--- config.mk ---
export PLATFORM = ihp-sg13g2
export DESIGN_NAME = mul_issue_seq_flat
export DESIGN_NICKNAME = d
export VERILOG_FILES = /design/src/rtl/mul_issue_seq_if.sv /design/src/rtl/mul_issue_seq.sv /design/src/flat_wrapper.sv
export SDC_FILE = /design/constraint.sdc
export NUM_CORES = 1
export LEC_CHECK = 0
export BUFFER_PORTS_ARGS = -buffer_cell sg13g2_buf_2
export CORE_ASPECT_RATIO = 1.75
export CORE_UTILIZATION = 25
export DETAILED_ROUTE_END_ITERATION = 10
export GPL_TIMING_DRIVEN = 0
export PLACE_DENSITY = 0.54
export SETUP_SLACK_MARGIN = 0.1
export SLEW_MARGIN = 20
export SYNTH_ARGS = -nofsm -noshare
export SYNTH_HDL_FRONTEND = slang
export SYNTH_SLANG_ARGS = --single-unit
--- constraint.sdc ---
create_clock -name clk_i -period 1.6 [get_ports clk_i]
set_input_delay 0.08 -clock clk_i [delete_from_list [all_inputs] [get_ports clk_i]]
set_output_delay 0.08 -clock clk_i [all_outputs]
set_load 0.01 [all_outputs]
--- src/rtl/mul_issue_seq_if.sv ---
// Request, response and multiplier-core handshake of the RV32M MUL issue sequencer.
// The master modport is the sequencer's view; slave is the view of its surroundings.
interface mul_issue_seq_if #(
    parameter int XLEN = 32
);
    logic              req_valid_i;
    logic              req_ready_o;
    logic [1:0]        req_op_i;
    logic [XLEN-1:0]   req_rs1_i;
    logic [XLEN-1:0]   req_rs2_i;
    logic [4:0]        req_rd_i;
    logic              mc_start_o;
    logic [XLEN-1:0]   mc_multiplicand_o;
    logic [XLEN-1:0]   mc_multiplier_o;
    logic [2*XLEN-1:0] mc_product_i;
    logic              mc_done_i;
    logic              rsp_valid_o;
    logic              rsp_ready_i;
    logic [XLEN-1:0]   rsp_data_o;
    logic [4:0]        rsp_rd_o;

    modport master (
        input  req_valid_i, req_op_i, req_rs1_i, req_rs2_i, req_rd_i,
        output req_ready_o,
        output mc_start_o, mc_multiplicand_o, mc_multiplier_o,
        input  mc_product_i, mc_done_i,
        output rsp_valid_o, rsp_data_o, rsp_rd_o,
        input  rsp_ready_i
    );

    modport slave (
        output req_valid_i, req_op_i, req_rs1_i, req_rs2_i, req_rd_i,
        input  req_ready_o,
        input  mc_start_o, mc_multiplicand_o, mc_multiplier_o,
        output mc_product_i, mc_done_i,
        input  rsp_valid_o, rsp_data_o, rsp_rd_o,
        output rsp_ready_i
    );
endinterface

--- src/rtl/mul_issue_seq.sv ---
// EX-stage sequencer for MUL/MULH/MULHSU/MULHU around an iterative unsigned shift-add core:
// sign-magnitude conversion, launch, two's-complement fixup, half select and a one-entry result cache.
module mul_issue_seq #(
    parameter int XLEN     = 32,
    parameter bit REUSE_EN = 1'b1
) (
    input  logic            clk_i,
    input  logic            rst_i,
    input  logic            flush_i,
    output logic            busy_o,
    mul_issue_seq_if.master bus
);
    localparam logic [1:0] OP_MUL    = 2'b00;
    localparam logic [1:0] OP_MULH   = 2'b01;
    localparam logic [1:0] OP_MULHSU = 2'b10;

    typedef enum logic [2:0] {
        S_IDLE   = 3'd0,
        S_LAUNCH = 3'd1,
        S_WAIT   = 3'd2,
        S_FIXUP  = 3'd3,
        S_RESP   = 3'd4,
        S_DRAIN  = 3'd5
    } state_t;

    state_t            r_state;
    state_t            w_state_nxt;

    logic [XLEN-1:0]   r_rs1;
    logic [XLEN-1:0]   r_rs2;
    logic [1:0]        r_op;
    logic [4:0]        r_rd;
    logic              r_neg;
    logic              r_hit;
    logic [XLEN-1:0]   r_mcand;
    logic [XLEN-1:0]   r_mplier;
    logic [2*XLEN-1:0] r_prod;

    logic              r_start;
    logic              r_rsp_valid;
    logic [XLEN-1:0]   r_rsp_data;
    logic [4:0]        r_rsp_rd;
    logic              r_busy;

    logic              r_cache_vld;
    logic [XLEN-1:0]   r_key_rs1;
    logic [XLEN-1:0]   r_key_rs2;
    logic [1:0]        r_key_op;
    logic [2*XLEN-1:0] r_cache_val;

    logic              w_accept;
    logic              w_hit;
    logic              w_neg_a;
    logic              w_neg_b;
    logic              w_launch;
    logic              w_prod_load;
    logic              w_rsp_load;
    logic              w_cache_wr;
    logic [2*XLEN-1:0] w_p64;

    // Two's-complement magnitude; the most negative value maps onto itself, read as unsigned.
    function automatic logic [XLEN-1:0] f_mag(input logic [XLEN-1:0] x, input logic neg);
        logic [XLEN-1:0] res;
        if (neg) begin
            res = ~x + {{(XLEN-1){1'b0}}, 1'b1};
        end else begin
            res = x;
        end
        return res;
    endfunction

    assign w_neg_a = bus.req_rs1_i[XLEN-1] &
                     ((bus.req_op_i == OP_MULH) | (bus.req_op_i == OP_MULHSU));
    assign w_neg_b = bus.req_rs2_i[XLEN-1] & (bus.req_op_i == OP_MULH);

    // A cached low half is valid for MUL whatever signedness produced it; high halves need the same op.
    assign w_hit = (REUSE_EN == 1'b1) && r_cache_vld &&
                   (bus.req_rs1_i == r_key_rs1) && (bus.req_rs2_i == r_key_rs2) &&
                   ((bus.req_op_i == OP_MUL) || (bus.req_op_i == r_key_op));

    assign bus.req_ready_o       = (r_state == S_IDLE) & ~flush_i;
    assign w_accept              = bus.req_valid_i & bus.req_ready_o;
    assign bus.mc_start_o        = r_start;
    assign bus.mc_multiplicand_o = r_mcand;
    assign bus.mc_multiplier_o   = r_mplier;
    assign bus.rsp_valid_o       = r_rsp_valid;
    assign bus.rsp_data_o        = r_rsp_data;
    assign bus.rsp_rd_o          = r_rsp_rd;
    assign busy_o                = r_busy;

    // Signed fixup of the core product; cached values are already final.
    always_comb begin
        w_p64 = r_prod;
        if (!r_hit && r_neg) begin
            w_p64 = ~r_prod + {{(2*XLEN-1){1'b0}}, 1'b1};
        end else begin
            w_p64 = r_prod;
        end
    end

    // Next-state and datapath strobes.
    always_comb begin
        w_state_nxt = r_state;
        w_launch    = 1'b0;
        w_prod_load = 1'b0;
        w_rsp_load  = 1'b0;
        w_cache_wr  = 1'b0;
        case (r_state)
            S_IDLE: begin
                if (w_accept) begin
                    if (w_hit) begin
                        w_state_nxt = S_FIXUP;
                        w_prod_load = 1'b1;
                    end else begin
                        w_state_nxt = S_LAUNCH;
                        w_launch    = 1'b1;
                    end
                end else begin
                    w_state_nxt = S_IDLE;
                end
            end
            S_LAUNCH: begin
                if (flush_i) begin
                    w_state_nxt = S_IDLE;
                end else begin
                    w_state_nxt = S_WAIT;
                end
            end
            S_WAIT: begin
                if (flush_i) begin
                    if (bus.mc_done_i) begin
                        w_state_nxt = S_IDLE;
                    end else begin
                        w_state_nxt = S_DRAIN;
                    end
                end else if (bus.mc_done_i) begin
                    w_state_nxt = S_FIXUP;
                    w_prod_load = 1'b1;
                end else begin
                    w_state_nxt = S_WAIT;
                end
            end
            S_FIXUP: begin
                if (flush_i) begin
                    w_state_nxt = S_IDLE;
                end else begin
                    w_state_nxt = S_RESP;
                    w_rsp_load  = 1'b1;
                    w_cache_wr  = ~r_hit;
                end
            end
            S_RESP: begin
                if (flush_i || bus.rsp_ready_i) begin
                    w_state_nxt = S_IDLE;
                end else begin
                    w_state_nxt = S_RESP;
                end
            end
            S_DRAIN: begin
                if (bus.mc_done_i) begin
                    w_state_nxt = S_IDLE;
                end else begin
                    w_state_nxt = S_DRAIN;
                end
            end
            default: begin
                w_state_nxt = S_IDLE;
            end
        endcase
    end

    // State register.
    always_ff @(posedge clk_i or negedge rst_i) begin
        if (!rst_i) begin
            r_state <= S_IDLE;
        end else begin
            r_state <= w_state_nxt;
        end
    end

    // Request capture; operand magnitudes stay on the core ports until the next accept.
    always_ff @(posedge clk_i or negedge rst_i) begin
        if (!rst_i) begin
            r_rs1    <= {XLEN{1'b0}};
            r_rs2    <= {XLEN{1'b0}};
            r_op     <= 2'b00;
            r_rd     <= 5'd0;
            r_neg    <= 1'b0;
            r_hit    <= 1'b0;
            r_mcand  <= {XLEN{1'b0}};
            r_mplier <= {XLEN{1'b0}};
        end else if (w_accept) begin
            r_rs1    <= bus.req_rs1_i;
            r_rs2    <= bus.req_rs2_i;
            r_op     <= bus.req_op_i;
            r_rd     <= bus.req_rd_i;
            r_neg    <= w_neg_a ^ w_neg_b;
            r_hit    <= w_hit;
            r_mcand  <= f_mag(bus.req_rs1_i, w_neg_a);
            r_mplier <= f_mag(bus.req_rs2_i, w_neg_b);
        end
    end

    // Product holding register: cache value on a hit, core result on completion.
    always_ff @(posedge clk_i or negedge rst_i) begin
        if (!rst_i) begin
            r_prod <= {(2*XLEN){1'b0}};
        end else if (w_prod_load) begin
            if (r_state == S_IDLE) begin
                r_prod <= r_cache_val;
            end else begin
                r_prod <= bus.mc_product_i;
            end
        end
    end

    // Registered outputs toward the core, writeback and the pipeline.
    always_ff @(posedge clk_i or negedge rst_i) begin
        if (!rst_i) begin
            r_start     <= 1'b0;
            r_rsp_valid <= 1'b0;
            r_rsp_data  <= {XLEN{1'b0}};
            r_rsp_rd    <= 5'd0;
            r_busy      <= 1'b0;
        end else begin
            r_start     <= w_launch;
            r_rsp_valid <= (w_state_nxt == S_RESP);
            r_busy      <= (w_state_nxt != S_IDLE);
            if (w_rsp_load) begin
                r_rsp_data <= (r_op == OP_MUL) ? w_p64[XLEN-1:0] : w_p64[2*XLEN-1:XLEN];
                r_rsp_rd   <= r_rd;
            end
        end
    end

    // One-entry result cache, written only by a completed, unflushed miss.
    always_ff @(posedge clk_i or negedge rst_i) begin
        if (!rst_i) begin
            r_cache_vld <= 1'b0;
            r_key_rs1   <= {XLEN{1'b0}};
            r_key_rs2   <= {XLEN{1'b0}};
            r_key_op    <= 2'b00;
            r_cache_val <= {(2*XLEN){1'b0}};
        end else if (w_cache_wr) begin
            r_cache_vld <= 1'b1;
            r_key_rs1   <= r_rs1;
            r_key_rs2   <= r_rs2;
            r_key_op    <= r_op;
            r_cache_val <= w_p64;
        end
    end
endmodule

--- src/flat_wrapper.sv ---
// flat-port wrapper written by rule: the top's interface ports become plain ports
module mul_issue_seq_flat 
#(
    parameter int XLEN     = 32,
    parameter bit REUSE_EN = 1'b1
)
  (clk_i, rst_i, flush_i, busy_o, bus_req_valid_i, bus_req_op_i, bus_req_rs1_i, bus_req_rs2_i, bus_req_rd_i, bus_req_ready_o, bus_mc_start_o, bus_mc_multiplicand_o, bus_mc_multiplier_o, bus_mc_product_i, bus_mc_done_i, bus_rsp_valid_o, bus_rsp_data_o, bus_rsp_rd_o, bus_rsp_ready_i);
  mul_issue_seq_if #(.XLEN(XLEN)) bus_i ();
  input  logic clk_i;
  input  logic rst_i;
  input  logic flush_i;
  output logic busy_o;
  input wire logic [$bits(bus_i.req_valid_i)-1:0] bus_req_valid_i;
  input wire logic [$bits(bus_i.req_op_i)-1:0] bus_req_op_i;
  input wire logic [$bits(bus_i.req_rs1_i)-1:0] bus_req_rs1_i;
  input wire logic [$bits(bus_i.req_rs2_i)-1:0] bus_req_rs2_i;
  input wire logic [$bits(bus_i.req_rd_i)-1:0] bus_req_rd_i;
  output wire logic [$bits(bus_i.req_ready_o)-1:0] bus_req_ready_o;
  output wire logic [$bits(bus_i.mc_start_o)-1:0] bus_mc_start_o;
  output wire logic [$bits(bus_i.mc_multiplicand_o)-1:0] bus_mc_multiplicand_o;
  output wire logic [$bits(bus_i.mc_multiplier_o)-1:0] bus_mc_multiplier_o;
  input wire logic [$bits(bus_i.mc_product_i)-1:0] bus_mc_product_i;
  input wire logic [$bits(bus_i.mc_done_i)-1:0] bus_mc_done_i;
  output wire logic [$bits(bus_i.rsp_valid_o)-1:0] bus_rsp_valid_o;
  output wire logic [$bits(bus_i.rsp_data_o)-1:0] bus_rsp_data_o;
  output wire logic [$bits(bus_i.rsp_rd_o)-1:0] bus_rsp_rd_o;
  input wire logic [$bits(bus_i.rsp_ready_i)-1:0] bus_rsp_ready_i;
  assign bus_i.req_valid_i = bus_req_valid_i;
  assign bus_i.req_op_i = bus_req_op_i;
  assign bus_i.req_rs1_i = bus_req_rs1_i;
  assign bus_i.req_rs2_i = bus_req_rs2_i;
  assign bus_i.req_rd_i = bus_req_rd_i;
  assign bus_req_ready_o = bus_i.req_ready_o;
  assign bus_mc_start_o = bus_i.mc_start_o;
  assign bus_mc_multiplicand_o = bus_i.mc_multiplicand_o;
  assign bus_mc_multiplier_o = bus_i.mc_multiplier_o;
  assign bus_i.mc_product_i = bus_mc_product_i;
  assign bus_i.mc_done_i = bus_mc_done_i;
  assign bus_rsp_valid_o = bus_i.rsp_valid_o;
  assign bus_rsp_data_o = bus_i.rsp_data_o;
  assign bus_rsp_rd_o = bus_i.rsp_rd_o;
  assign bus_i.rsp_ready_i = bus_rsp_ready_i;
  mul_issue_seq #(.XLEN(XLEN), .REUSE_EN(REUSE_EN)) u_core (.clk_i(clk_i), .rst_i(rst_i), .flush_i(flush_i), .busy_o(busy_o), .bus(bus_i));
endmodule
==> qor.csv, run 1 <==
stage;metric;value;unit
outcome;outcome;complete, but fails checks;
outcome;failing checks;negative setup slack;
floorplanning;IO Pins;246;
global_routing;largest net degree at the start of global routing;9;
placed_design;Inst Count DP;2874;
logic_synthesis;Synth area leaders;dfrbpq_1 45%, mux2_1 10%, nand2_1 6.6%;
clocking;clk sinks;373;
setup_path;slowest CP cell;nor4_2;
layout;fin area;0.0522;mm^2
timing;Min Hold Slack;0.0708;ns
drt;drt pass-1 iters;7;
layout;Post-Layout Cell Count;3111;
timing;Final TNS setup;-45.41;ns
drt;WL Metal4;15000;um
logic_synthesis;syn_area_per_cell;16.2;um^2
timing;minimum clock period;2.14;ns
placed_design;GPL Wtd Cong;0.565;
logic_synthesis;Post-Syn Nets;2627;
floorplanning;well tap count;0;
timing;Layout Skew;0.00937;ns
timing;Final Max Slew Viols;0;
floorplanning;num rows;140;
setup_path;Crit path max-delay family;simple AND/OR/NAND/NOR gates;
logic_synthesis;Netlist cell types;34;
floorplanning;initial core utilization;25.1;%
setup_path;CP arrival;2.32;ns
layout;Area Overhead vs Synth;29.7;%
clocking;Clock Latency Late Sink;0.30;ns
setup_path;Max FO, Critical Path;8;
setup_path;CP max stage delay;0.38;ns
min_path;Hold Path Class;input pin to flip-flop;
logic_synthesis;Cells after Synth;2486;
drt;Metal2 layer wirelength in the final routing;69700;um
timing;final hold vios;0;
clocking;Max Root-Sink Buffers;3;
pwr;switching part of the total;27.2;%
clocking;H-Tree Depth;3;
logic_synthesis;Synth top area share;45.4;%
timing;# setup viols final;132;
timing;Fmax;0.466;GHz
layout;diode count;0;
global_routing;grt ovf;0;
drt;drt drc;0;
placed_design;I/O Buffers;178;
placed_design;instance area at placement;0.0434;mm^2
drt;wire length on Metal3;52500;um
global_routing;initial antenna violation count;1;
pwr;Net Sw Power;10.7;mW
drt;DR iter-0 viols;1901;
global_routing;vias in the first global route;21000;
drt;post-route ant nets;0;
global_routing;first-pass GRT wire length;188000;um
timing;max_slew headroom;79.7;%
setup_path;kind of critical path;flip-flop to flip-flop;
drt;WL/cell;44.1;um
clocking;Root Buffer;buf_16;
clocking;clock-pin slew on the worst setup and hold paths;0.03;ns
pwr;Logic pwr share;30.6;%
pwr;Peak VDD IR;0.0110;V
setup_path;worst path required time;1.77;ns
layout;fillcell total;10400;
timing;pins over their fanout limit;0;
pwr;Int Pwr;28.4;mW
logic_synthesis;register bit total from synthesis;373;
clocking;TritonCTS clock tree;done;
run;Max Cap Violations;0;
timing;Worst Tran Pin Value;0.509;ns
pwr;leakage power;7160;nW
setup_path;most used cell, CP;buf_2;
drt;Final Routed Wirelength;137000;um
timing;Setup WS post-layout;-0.545;ns
pwr;share of power burned in registers;48.3;%
placed_design;post-DP HPWL;109000;um
layout;Nets;3252;
logic_synthesis;Yosys top cell by area;dfrbpq_1;
clocking;CTS Buf Count;56;
floorplanning;die width;338;um
logic_synthesis;Post-Syn Area;0.0402;mm^2
pwr;Power Dens Cells;749;mW/mm^2
setup_path;crit path launch type;flip-flop;
drt;via-per-instance ratio;6.92;
floorplanning;Core Area;0.160;mm^2
logic_synthesis;sequential share of the synthesized area;45.4;%
layout;share of post-route cells with drive strength above 1;22.9;%
drt;vias post-DR;21500;
global_routing;All-Layer GR Usage;9.10;%
setup_path;CP Capture Type;flip-flop;
logic_synthesis;yosys warns;1;
setup_path;critical-path cell list;xor2_1, nor4_2, nand4_1, or4_1, buf_2, buf_4, buf_8, buf_2, buf_2, or3_1, nand4_1;
timing;final period utilization;134;%
floorplanning;total die area;0.191;mm^2
pwr;clock share of power;21.1;%
floorplanning;Die Span Y;566;um
timing;RSZ-0062 raised after global routing;yes;
setup_path;Bufs and invs on worst path;5;
## power groups by stage
stage | Clock (mW) | Sequential, mW | Combinational, mW
after floorplan | 0 | 18.7 | 5.95
after global placement | 0 | 19.1 | 9.82
after detailed placement | 0 | 18.9 | 10.4
after CTS | 8.29 | 18.9 | 11.8
after global routing | 8.63 | 19.1 | 12.9
final | 8.26 | 18.9 | 12.0
## layer usage
| layer | vias up | GRT usage, % | part of all wire, % |
|---|---|---|---|
| Metal1 | 10000 | - | - |
| Metal2 | 10400 | 23.0 | 51 |
| Metal3 | 1055 | 12.4 | 38 |
| Metal4 | 14 | 2.10 | 11 |
| Metal5 | - | 0 | 0.056 |
## metrics by stage
stage / utilization [%] / setup slack (ns) / power, mW
final: 32.6 / -0.545 / 39.1
after global routing: 32.6 / -0.753 / 40.7
after floorplan: - / 0.105 / 24.6
after global placement: 26.1 / -4.04 / 29.0
after detailed placement: 27.1 / -1.56 / 29.3
after CTS: 31.8 / -0.667 / 39.0
## worst min-delay path, stage by stage
cell	delay, ns
buf_1	0.11
inv_1	0.07
o21ai_1	0.07
## kinds of logic after synthesis
family          count (synthesis)  synth area share, %
xor+xnor                      143                 5.16
compound gates                371                 9.10
mux                           223                 10.1
flops                         373                 45.4
buf+inv                       410                 8.24
simple gates                  966                 22.0
## flip-flops by register name, summed over array words and instances, names as in the netlist, 2 cells and up
register	cells
u_core.r_cache_val	64
u_core.r_prod	64
u_core.bus.rsp_data_o	32
u_core.r_key_rs1	32
u_core.r_key_rs2	32
u_core.r_rs1	32
u_core.r_rs2	32
u_core.bus.mc_multiplicand_o	31
u_core.bus.mc_multiplier_o	31
u_core.bus.rsp_rd_o	5
u_core.r_rd	5
u_core.r_state	3
u_core.r_key_op	2
u_core.r_op	2
## worst paths after layout
path / startpoint / endpoint / slack, ns / cells past startpoint
setup / recovery: u_core.r_key_rs2[29]$_DFFE_PN0P_ / u_core.r_prod[41]$_DFFE_PN0P_ / -0.54 / 11
hold / removal: bus_req_rs2_i[27] / u_core.r_rs2[27]$_DFFE_PN0P_ / 0.07 / 3
setup reg to reg: u_core.r_key_rs2[29]$_DFFE_PN0P_ / u_core.r_prod[41]$_DFFE_PN0P_ / -0.54 / 11
hold reg to reg: u_core.bus.mc_multiplier_o[16]$_DFFE_PN0P_ / u_core.bus.mc_multiplier_o[16]$_DFFE_PN0P_ / 0.28 / 2
max in group asynchronous: rst_i / u_core.r_cache_val[34]$_DFFE_PN0P_ / 0.20 / 6
min in group asynchronous: rst_i / u_core.r_key_rs1[4]$_DFFE_PN0P_ / 0.51 / 3
## synth_stat cells, drive strengths merged
cell type and number:
nand3 41, or2 13, and2 68, and3 6, nor2 98, a21oi 70, nor3 55, and4 8
buf 361, xor2 55, a22oi 84, nand3b 11, mux2 223, nand2 365, dfrbpq 373, a21o 20
nor2b 23, a221oi 12, nand4 102, o21ai 185, or4 12, inv 49, or3 79, nand2b 36
nor4 49, xnor2 88
## timing repair
item | CTS | global route
endpoints found under the setup margin | 369 | 338
pin swaps | 126 | 101
endpoints found under the hold margin | 41 | 0
resized for setup | 503 | 108
hold buffers | 35 | 0
setup buffers | 126 | 18
## layout make-up
cell class	count	area [um^2]	area share [%]
Multi-Input combinational cell	1703	19100	36.6
Sequential cell	373	18300	35.0
Timing Repair Buffer	567	7630	14.6
Buffer	361	4300	8.23
Clock buffer	58	2610	5.00
Inverter	49	267	0.511
## placed cells by master, fill, tap and decap left out, types with 13 or more instances in the layout
cell,instances
a21oi_2,23
inv_1,49
nand2_1,338
a22oi_1,84
nor3_1,34
xnor2_1,88
nor2b_1,23
dfrbpq_1,369
nand2_2,27
nand2b_1,36
nor2_1,91
or3_1,79
o21ai_1,185
nor4_1,24
buf_8,100
buf_1,350
nand3_1,41
nand4_1,102
buf_2,322
buf_16,115
nor3_2,21
mux2_1,222
nor4_2,25
xor2_1,55
a21oi_1,47
buf_4,64
or2_1,13
a21o_1,20
dlygate4sd3_1,35
and2_1,66
(Power assumes the default switching activity.)
==> run 2: changes to the inputs <==
ABC_AREA = 1   (was default)
CORE_MARGIN = 20   (was default)
==> run 2 against run 1 <==
Routed wire length down 15%; sequential cell count unchanged; setup slack worse by 1.2 ns; first-iteration DRC count down 17%; non-clock buffer count up 19; worst hold slack worse by 0.0096 ns; sequential power up 6%; clock-buffer cell count unchanged; the flow finishes with violations (max-fanout violations, negative setup slack); via count down 11%; largest power group unchanged; clock skew down 0.0020 ns.
==> qor.csv, run 2 <==
stage;metric;value;unit
drt;vias post-DR;19200;
drt;post-route ant nets;0;
global_routing;first-pass GRT wire length;159000;um
global_routing;grt Metal3 use;11.8;%
timing;pins over their fanout limit;1;
setup_path;CP arrival;3.50;ns
logic_synthesis;Netlist cell types;32;
timing;final period utilization;208;%
floorplanning;Die Span Y;527;um
setup_path;Crit path max-delay family;buffers and inverters;
clocking;Max Root-Sink Buffers;3;
placed_design;GPL Wtd Cong;0.532;
floorplanning;Core Area;0.134;mm^2
drt;via-per-instance ratio;6.41;
layout;Area Overhead vs Synth;41.3;%
run;Max Cap Violations;0;
layout;share of post-route cells with drive strength above 1;25.6;%
global_routing;busiest layer in global routing;Metal2;
logic_synthesis;most frequent cells after synthesis;373 x dfrbpq_1, 306 x nand2_1, 262 x o21ai_1;
placed_design;I/O Buffers;221;
logic_synthesis;syn_area_per_cell;15.8;um^2
logic_synthesis;Synth top area share;53.9;%
setup_path;CP Capture Type;flip-flop;
pwr;clock share of power;19.1;%
clocking;clock-pin slew on the worst setup and hold paths;0.03;ns
timing;Layout Skew;0.00740;ns
setup_path;kind of critical path;flip-flop to flip-flop;
setup_path;worst path required time;1.77;ns
floorplanning;die width;318;um
pwr;share of power burned in registers;46.6;%
setup_path;crit path launch type;flip-flop;
timing;max_slew headroom;76.3;%
logic_synthesis;Synth area leaders;dfrbpq_1 54%, o21ai_1 7.0%, nand2_1 6.6%;
pwr;Peak VDD IR;0.0349;V
floorplanning;num rows;128;
layout;most common cell after layout, fill and taps aside;buf_1;
timing;Final Max Slew Viols;0;
timing;# setup viols final;182;
clocking;Root Buffer;buf_16;
floorplanning;IO Pins;246;
placed_design;Setup WS pre-CTS;-2.20;ns
timing;final hold vios;0;
setup_path;slowest CP cell;dfrbpq_1;
drt;WL/cell;39.1;um
global_routing;vias in the first global route;18400;
logic_synthesis;register bit total from synthesis;373;
setup_path;Bufs and invs on worst path;25;
pwr;leakage power;5800;nW
drt;drt drc;0;
timing;Setup WS post-layout;-1.72;ns
clocking;CTS Buf Count;56;
global_routing;Metal2 Resource Use GR;22.0;%
floorplanning;total die area;0.168;mm^2
placed_design;instance area at placement;0.0374;mm^2
pwr;Logic pwr share;34.3;%
logic_synthesis;Yosys top cell by area;dfrbpq_1;
min_path;Hold Path Class;input pin to flip-flop;
floorplanning;initial core utilization;25.2;%
timing;Worst Tran Pin Value;0.593;ns
clocking;Clock Latency Late Sink;0.30;ns
pwr;Total Power;43.0;mW
drt;DR iter-0 viols;1576;
pwr;Power Dens Cells;898;mW/mm^2
global_routing;All-Layer GR Usage;8.74;%
placed_design;post-DP HPWL;90700;um
logic_synthesis;Post-Syn Area;0.0339;mm^2
setup_path;most used cell, CP;buf_1;
logic_synthesis;sequential share of the synthesized area;53.9;%
clocking;H-Tree Depth;3;
global_routing;initial antenna violation count;2;
outcome;failing checks;max-fanout violations, negative setup slack;
timing;minimum clock period;3.32;ns
global_routing;global routing usage on Metal4;2.46;%
global_routing;largest net degree at the start of global routing;9;
global_routing;grt ovf;0;
layout;Largest regs;u_core.r_cache_val: 64 flops, u_core.r_prod: 64 flops;
drt;Final Routed Wirelength;117000;um
pwr;Int Pwr;30.1;mW
setup_path;Max FO, Critical Path;3;
logic_synthesis;most numerous cell in the Yosys netlist;dfrbpq_1;
layout;most frequent cells in the layout;384 x buf_1, 370 x dfrbpq_1, 301 x buf_2, 262 x o21ai_1, 254 x nand2_1;
logic_synthesis;Cells after Synth;2139;
logic_synthesis;Synth Flop Type;dfrbpq_1;
pwr;Net Sw Power;12.9;mW
layout;fin area;0.0479;mm^2
clocking;clk sinks;373;
logic_synthesis;Post-Syn Nets;2280;
floorplanning;well tap count;0;
clocking;TritonCTS clock tree;done;
layout;Nets;3129;
timing;Fmax;0.301;GHz
outcome;outcome;complete, but fails checks;
logic_synthesis;yosys warns;1;
pwr;switching part of the total;29.9;%
drt;drt pass-1 iters;5;
setup_path;CP max stage delay;0.18;ns
timing;RSZ-0062 raised after global routing;yes;
[run 2: cell count changes after synthesis, moves of 37 or more]
cell,before,now
and2_1,68,7
a21oi_1,68,186
xor2_1,55,18
mux2_1,223,60
nand2_1,365,306
nor3_1,47,7
inv_1,49,182
buf_1,240,150
o21ai_1,185,262
nand4_1,102,29
buf_2,99,2
a22oi_1,84,20
nor2_1,97,246
or3_1,79,0
[run 2: logic make-up after synthesis]
group,share of synthesized area (%)
AOI/OAI and AO/OA,13.0
buffers and inverters,6.43
and+or+nand+nor,18.1
xor gates and xnor gates,5.35
DFF,53.9
muxes,3.21
[run 2: power groups by stage]
stage                     clock network, mW  registers, mW  logic, mW
after floorplan                           0           19.8       6.66
after global placement                    0           20.3       10.8
after detailed placement                  0           20.0       11.6
after CTS                              8.26           20.0       13.3
after global routing                   8.61           20.3       16.0
final                                  8.22           20.0       14.8
[run 2: worst min-delay path, cell delays in order]
cell and delay [ns]:
buf_1 0.10, inv_1 0.06, o21ai_1 0.07
[run 2: path summary, 6_finish.rpt]
path	startpoint	endpoint	slack, ns	depth (start not counted)
worst min-delay path	bus_req_rs1_i[23]	u_core.r_rs1[23]$_DFFE_PN0P_	0.06	3
max in group asynchronous	rst_i	u_core.bus.mc_multiplier_o[8]$_DFFE_PN0P_	0.24	6
worst max-delay path	u_core.r_prod[0]$_DFFE_PN0P_	u_core.bus.rsp_data_o[17]$_DFFE_PN0P_	-1.72	36
min in group asynchronous	rst_i	u_core.r_rs1[28]$_DFFE_PN0P_	0.40	3
worst min register to register	u_core.r_rs2[25]$_DFFE_PN0P_	u_core.r_key_rs2[25]$_DFFE_PN0P_	0.28	2
worst max register to register	u_core.r_prod[0]$_DFFE_PN0P_	u_core.bus.rsp_data_o[17]$_DFFE_PN0P_	-1.72	36
[run 2: layer usage]
layer / vias to the layer above / share of wire (%) / routed length [um]
Metal1: 8969 / - / -
Metal2: 9241 / 50 / 58600
Metal3: 938 / 38 / 44700
Metal4: 10 / 12 / 13600
Metal5: - / 0.013 / 15
[run 2: layout make-up]
type / instances / area, um^2
sequential: 373 / 18300
clock buffer: 58 / 2610
antenna: 1 / 5.44
inverter: 183 / 1050
timing repair buffer: 791 / 9450
buffer: 156 / 2120
fill: 8530 / 86600
multi-input combinational: 1427 / 14400
[run 2: repair_timing]
| action | 4_1_cts | 5_1_grt |
|---|---|---|
| hold buffers | 105 | 4 |
| endpoints found under the hold margin | 117 | 5 |
| endpoints found under the setup margin | 366 | 350 |
| cloned | 0 | 0 |
| setup buffers | 195 | 97 |
| resized for setup | 320 | 307 |
| pin swaps | 66 | 83 |
[run 2: stage by stage]
step / utilization [%] / TNS, ns / hold slack, ns / instances
2_1_floorplan: - / -37.06 / 0.177 / 2139
6_report: 35.6 / -168.02 / 0.0611 / 2989
3_3_place_gp: 26.9 / -1512.36 / 0.266 / 2360
4_1_cts: 33.6 / -159.77 / 0.00130 / 2888
3_5_place_dp: 27.8 / -299.27 / 0.265 / 2530
5_1_grt: 35.6 / -188.08 / 0.00000255 / 2988
==> run 3: changes to the inputs <==
BUFFER_PORTS_ARGS = default   (was -buffer_cell sg13g2_buf_2)
DONT_BUFFER_PORTS = 1   (was default)
PLACE_DENSITY = 0.52   (was 0.54)
==> run 3 against run 2 <==
The flow still finishes with violations (max-fanout violations, negative setup slack); worst hold slack worse by 0.0078 ns; die area did not move; global-route usage down 0.35 points; via count down 4.6%; routed wire length decreased by 4.4%; critical path depth up 3; total power fell by 3.3%; largest cell class unchanged; sequential cell count did not move; highest routed layer unchanged; critical endpoint is now u_core.bus.rsp_data_o[6]$_DFFE_PN0P_; first-iteration DRC count is 7.0% lower; setup slack improved by 0.23 ns; cell area decreased by 4.5%; final cell count is 7.1% lower.
==> qor.csv, run 3 (same netlist as run 2, synthesis figures left out) <==
stage;metric;value;unit
drt;WL/cell;40.2;um
layout;fin area;0.0457;mm^2
placed_design;post-DP HPWL;82900;um
setup_path;crit path launch type;flip-flop;
layout;Largest regs;u_core.r_cache_val: 64 flops, u_core.r_prod: 64 flops;
layout;diode count;0;
timing;Worst Tran Pin Value;0.780;ns
layout;share of post-route cells with drive strength above 1;19.7;%
placed_design;instance area at placement;0.0349;mm^2
min_path;Hold Path Class;input pin to flip-flop;
timing;# setup viols final;188;
global_routing;first-pass GRT wire length;154000;um
outcome;failing checks;max-fanout violations, negative setup slack;
layout;fillcell total;8512;
setup_path;CP arrival;3.26;ns
run;Max Cap Violations;0;
floorplanning;die width;318;um
setup_path;kind of critical path;flip-flop to flip-flop;
clocking;CTS Buf Count;56;
pwr;Peak VDD IR;0.0252;V
floorplanning;Die Span Y;527;um
layout;most common cell after layout, fill and taps aside;buf_1;
pwr;leakage power;5920;nW
placed_design;GPL Wtd Cong;0.529;
layout;Area Overhead vs Synth;35.0;%
global_routing;vias in the first global route;17500;
global_routing;grt ovf;0;
drt;vias post-DR;18300;
drt;drt pass-1 iters;5;
timing;Final Max Slew Viols;0;
setup_path;most used cell, CP;buf_1;
floorplanning;well tap count;0;
timing;Min Hold Slack;0.0534;ns
drt;Final Routed Wirelength;112000;um
timing;max_slew headroom;68.9;%
clocking;clk sinks;373;
timing;Setup WS post-layout;-1.49;ns
clocking;H-Tree Depth;3;
timing;Fmax;0.323;GHz
global_routing;initial antenna violation count;2;
pwr;Total Power;41.6;mW
floorplanning;IO Pins;246;
placed_design;I/O Buffers;0;
layout;Seq. cell area;0.0183;mm^2
timing;Layout Skew;0.00980;ns
clocking;Clock Latency Late Sink;0.30;ns
setup_path;CP max stage delay;0.18;ns
clocking;Root Buffer;buf_16;
timing;RSZ-0062 raised after global routing;yes;
clocking;TritonCTS clock tree;done;
layout;most frequent cells in the layout;381 x buf_1, 369 x dfrbpq_1, 262 x o21ai_1, 247 x nand2_1, 186 x nor2_1;
setup_path;worst path required time;1.77;ns
drt;drt drc;0;
timing;final period utilization;193;%
clocking;clock-pin slew on the worst setup and hold paths;0.03;ns
timing;minimum clock period;3.09;ns
setup_path;CP Capture Type;flip-flop;
drt;via-per-instance ratio;6.58;
drt;DR iter-0 viols;1466;
floorplanning;total die area;0.168;mm^2
floorplanning;Core Area;0.134;mm^2
drt;post-route ant nets;0;
setup_path;Max FO, Critical Path;2;
setup_path;slowest CP cell;dfrbpq_2;
clocking;Max Root-Sink Buffers;3;
layout;multi-input logic area;0.0144;mm^2
timing;Final TNS setup;-169.92;ns
global_routing;All-Layer GR Usage;8.39;%
timing;final hold vios;0;
outcome;outcome;complete, but fails checks;
floorplanning;initial core utilization;25.2;%
timing;pins over their fanout limit;2;
layout;Nets;2919;
global_routing;largest net degree at the start of global routing;374;
floorplanning;num rows;128;
pwr;Power Dens Cells;909;mW/mm^2
-- run 3: worst paths after layout --
check                                              from                                          end  slack, ns  cells past startpoint
max                        u_core.r_prod[0]$_DFFE_PN0P_         u_core.bus.rsp_data_o[6]$_DFFE_PN0P_      -1.49                     39
min                                    bus_req_rs1_i[2]  u_core.bus.mc_multiplicand_o[2]$_DFFE_PN0P_       0.05                      3
max reg2reg                u_core.r_prod[0]$_DFFE_PN0P_         u_core.bus.rsp_data_o[6]$_DFFE_PN0P_      -1.49                     39
min reg2reg                u_core.r_rs2[24]$_DFFE_PN0P_                 u_core.r_rs2[24]$_DFFE_PN0P_       0.29                      2
max in group asynchronous                         rst_i             u_core.r_key_rs2[25]$_DFFE_PN0P_       0.78                      1
min in group asynchronous                         rst_i             u_core.r_key_rs2[18]$_DFFE_PN0P_       0.44                      1
-- run 3: final cells by class --
cell class / instances / share of cell area, %
inverters: 183 / 2.27
multi-input cells: 1427 / 31.4
repair buffers: 581 / 16.2
plain buffers: 156 / 4.42
flip-flops and latches: 373 / 40.0
clock buffers: 58 / 5.70
-- run 3: metal layers --
layer,up-vias,wire (um),GRT usage [%]
Metal2,8839,57400,21.7
Metal4,6,11400,1.98
Metal5,-,31,0
Metal3,884,42900,11.2
Metal1,8546,-,-
-- run 3: worst max-delay path: cells and delay by family, from the launching register on --
kind | cells | cell delay (ns)
XOR/XNOR | 1 | 0.11
AO/OA/AOI/OAI | 3 | 0.22
AND/OR/NAND/NOR | 3 | 0.23
buffers and inverters | 32 | 2.22
flip-flops | 1 | 0.18
-- run 3: per-stage QoR --
| step | utilization, % | worst slack, ns | std cells |
|---|---|---|---|
| 3_5_place_dp | 25.9 | -2.03 | 2242 |
| 4_1_cts | 32.8 | -1.24 | 2712 |
| 6_report | 34.0 | -1.49 | 2778 |
| 5_1_grt | 34.0 | -1.72 | 2778 |
| 2_1_floorplan | - | -0.681 | 2139 |
| 3_3_place_gp | 25.4 | -1.81 | 2139 |
-- run 3: timing repair --
action,4_1_cts,5_1_grt
pin swaps,66,86
hold endpoints to repair,160,23
setup buffers,285,59
gates resized for setup,375,228
setup endpoints to repair,362,442
hold buffers,127,3
-- run 3: power by group --
part           switching [mW]  internal, mW  total, mW
logic                    7.48          5.49       13.0
clock network            2.94          5.23       8.17
registers                1.99          18.4       20.4
total                    12.4          29.2       41.6
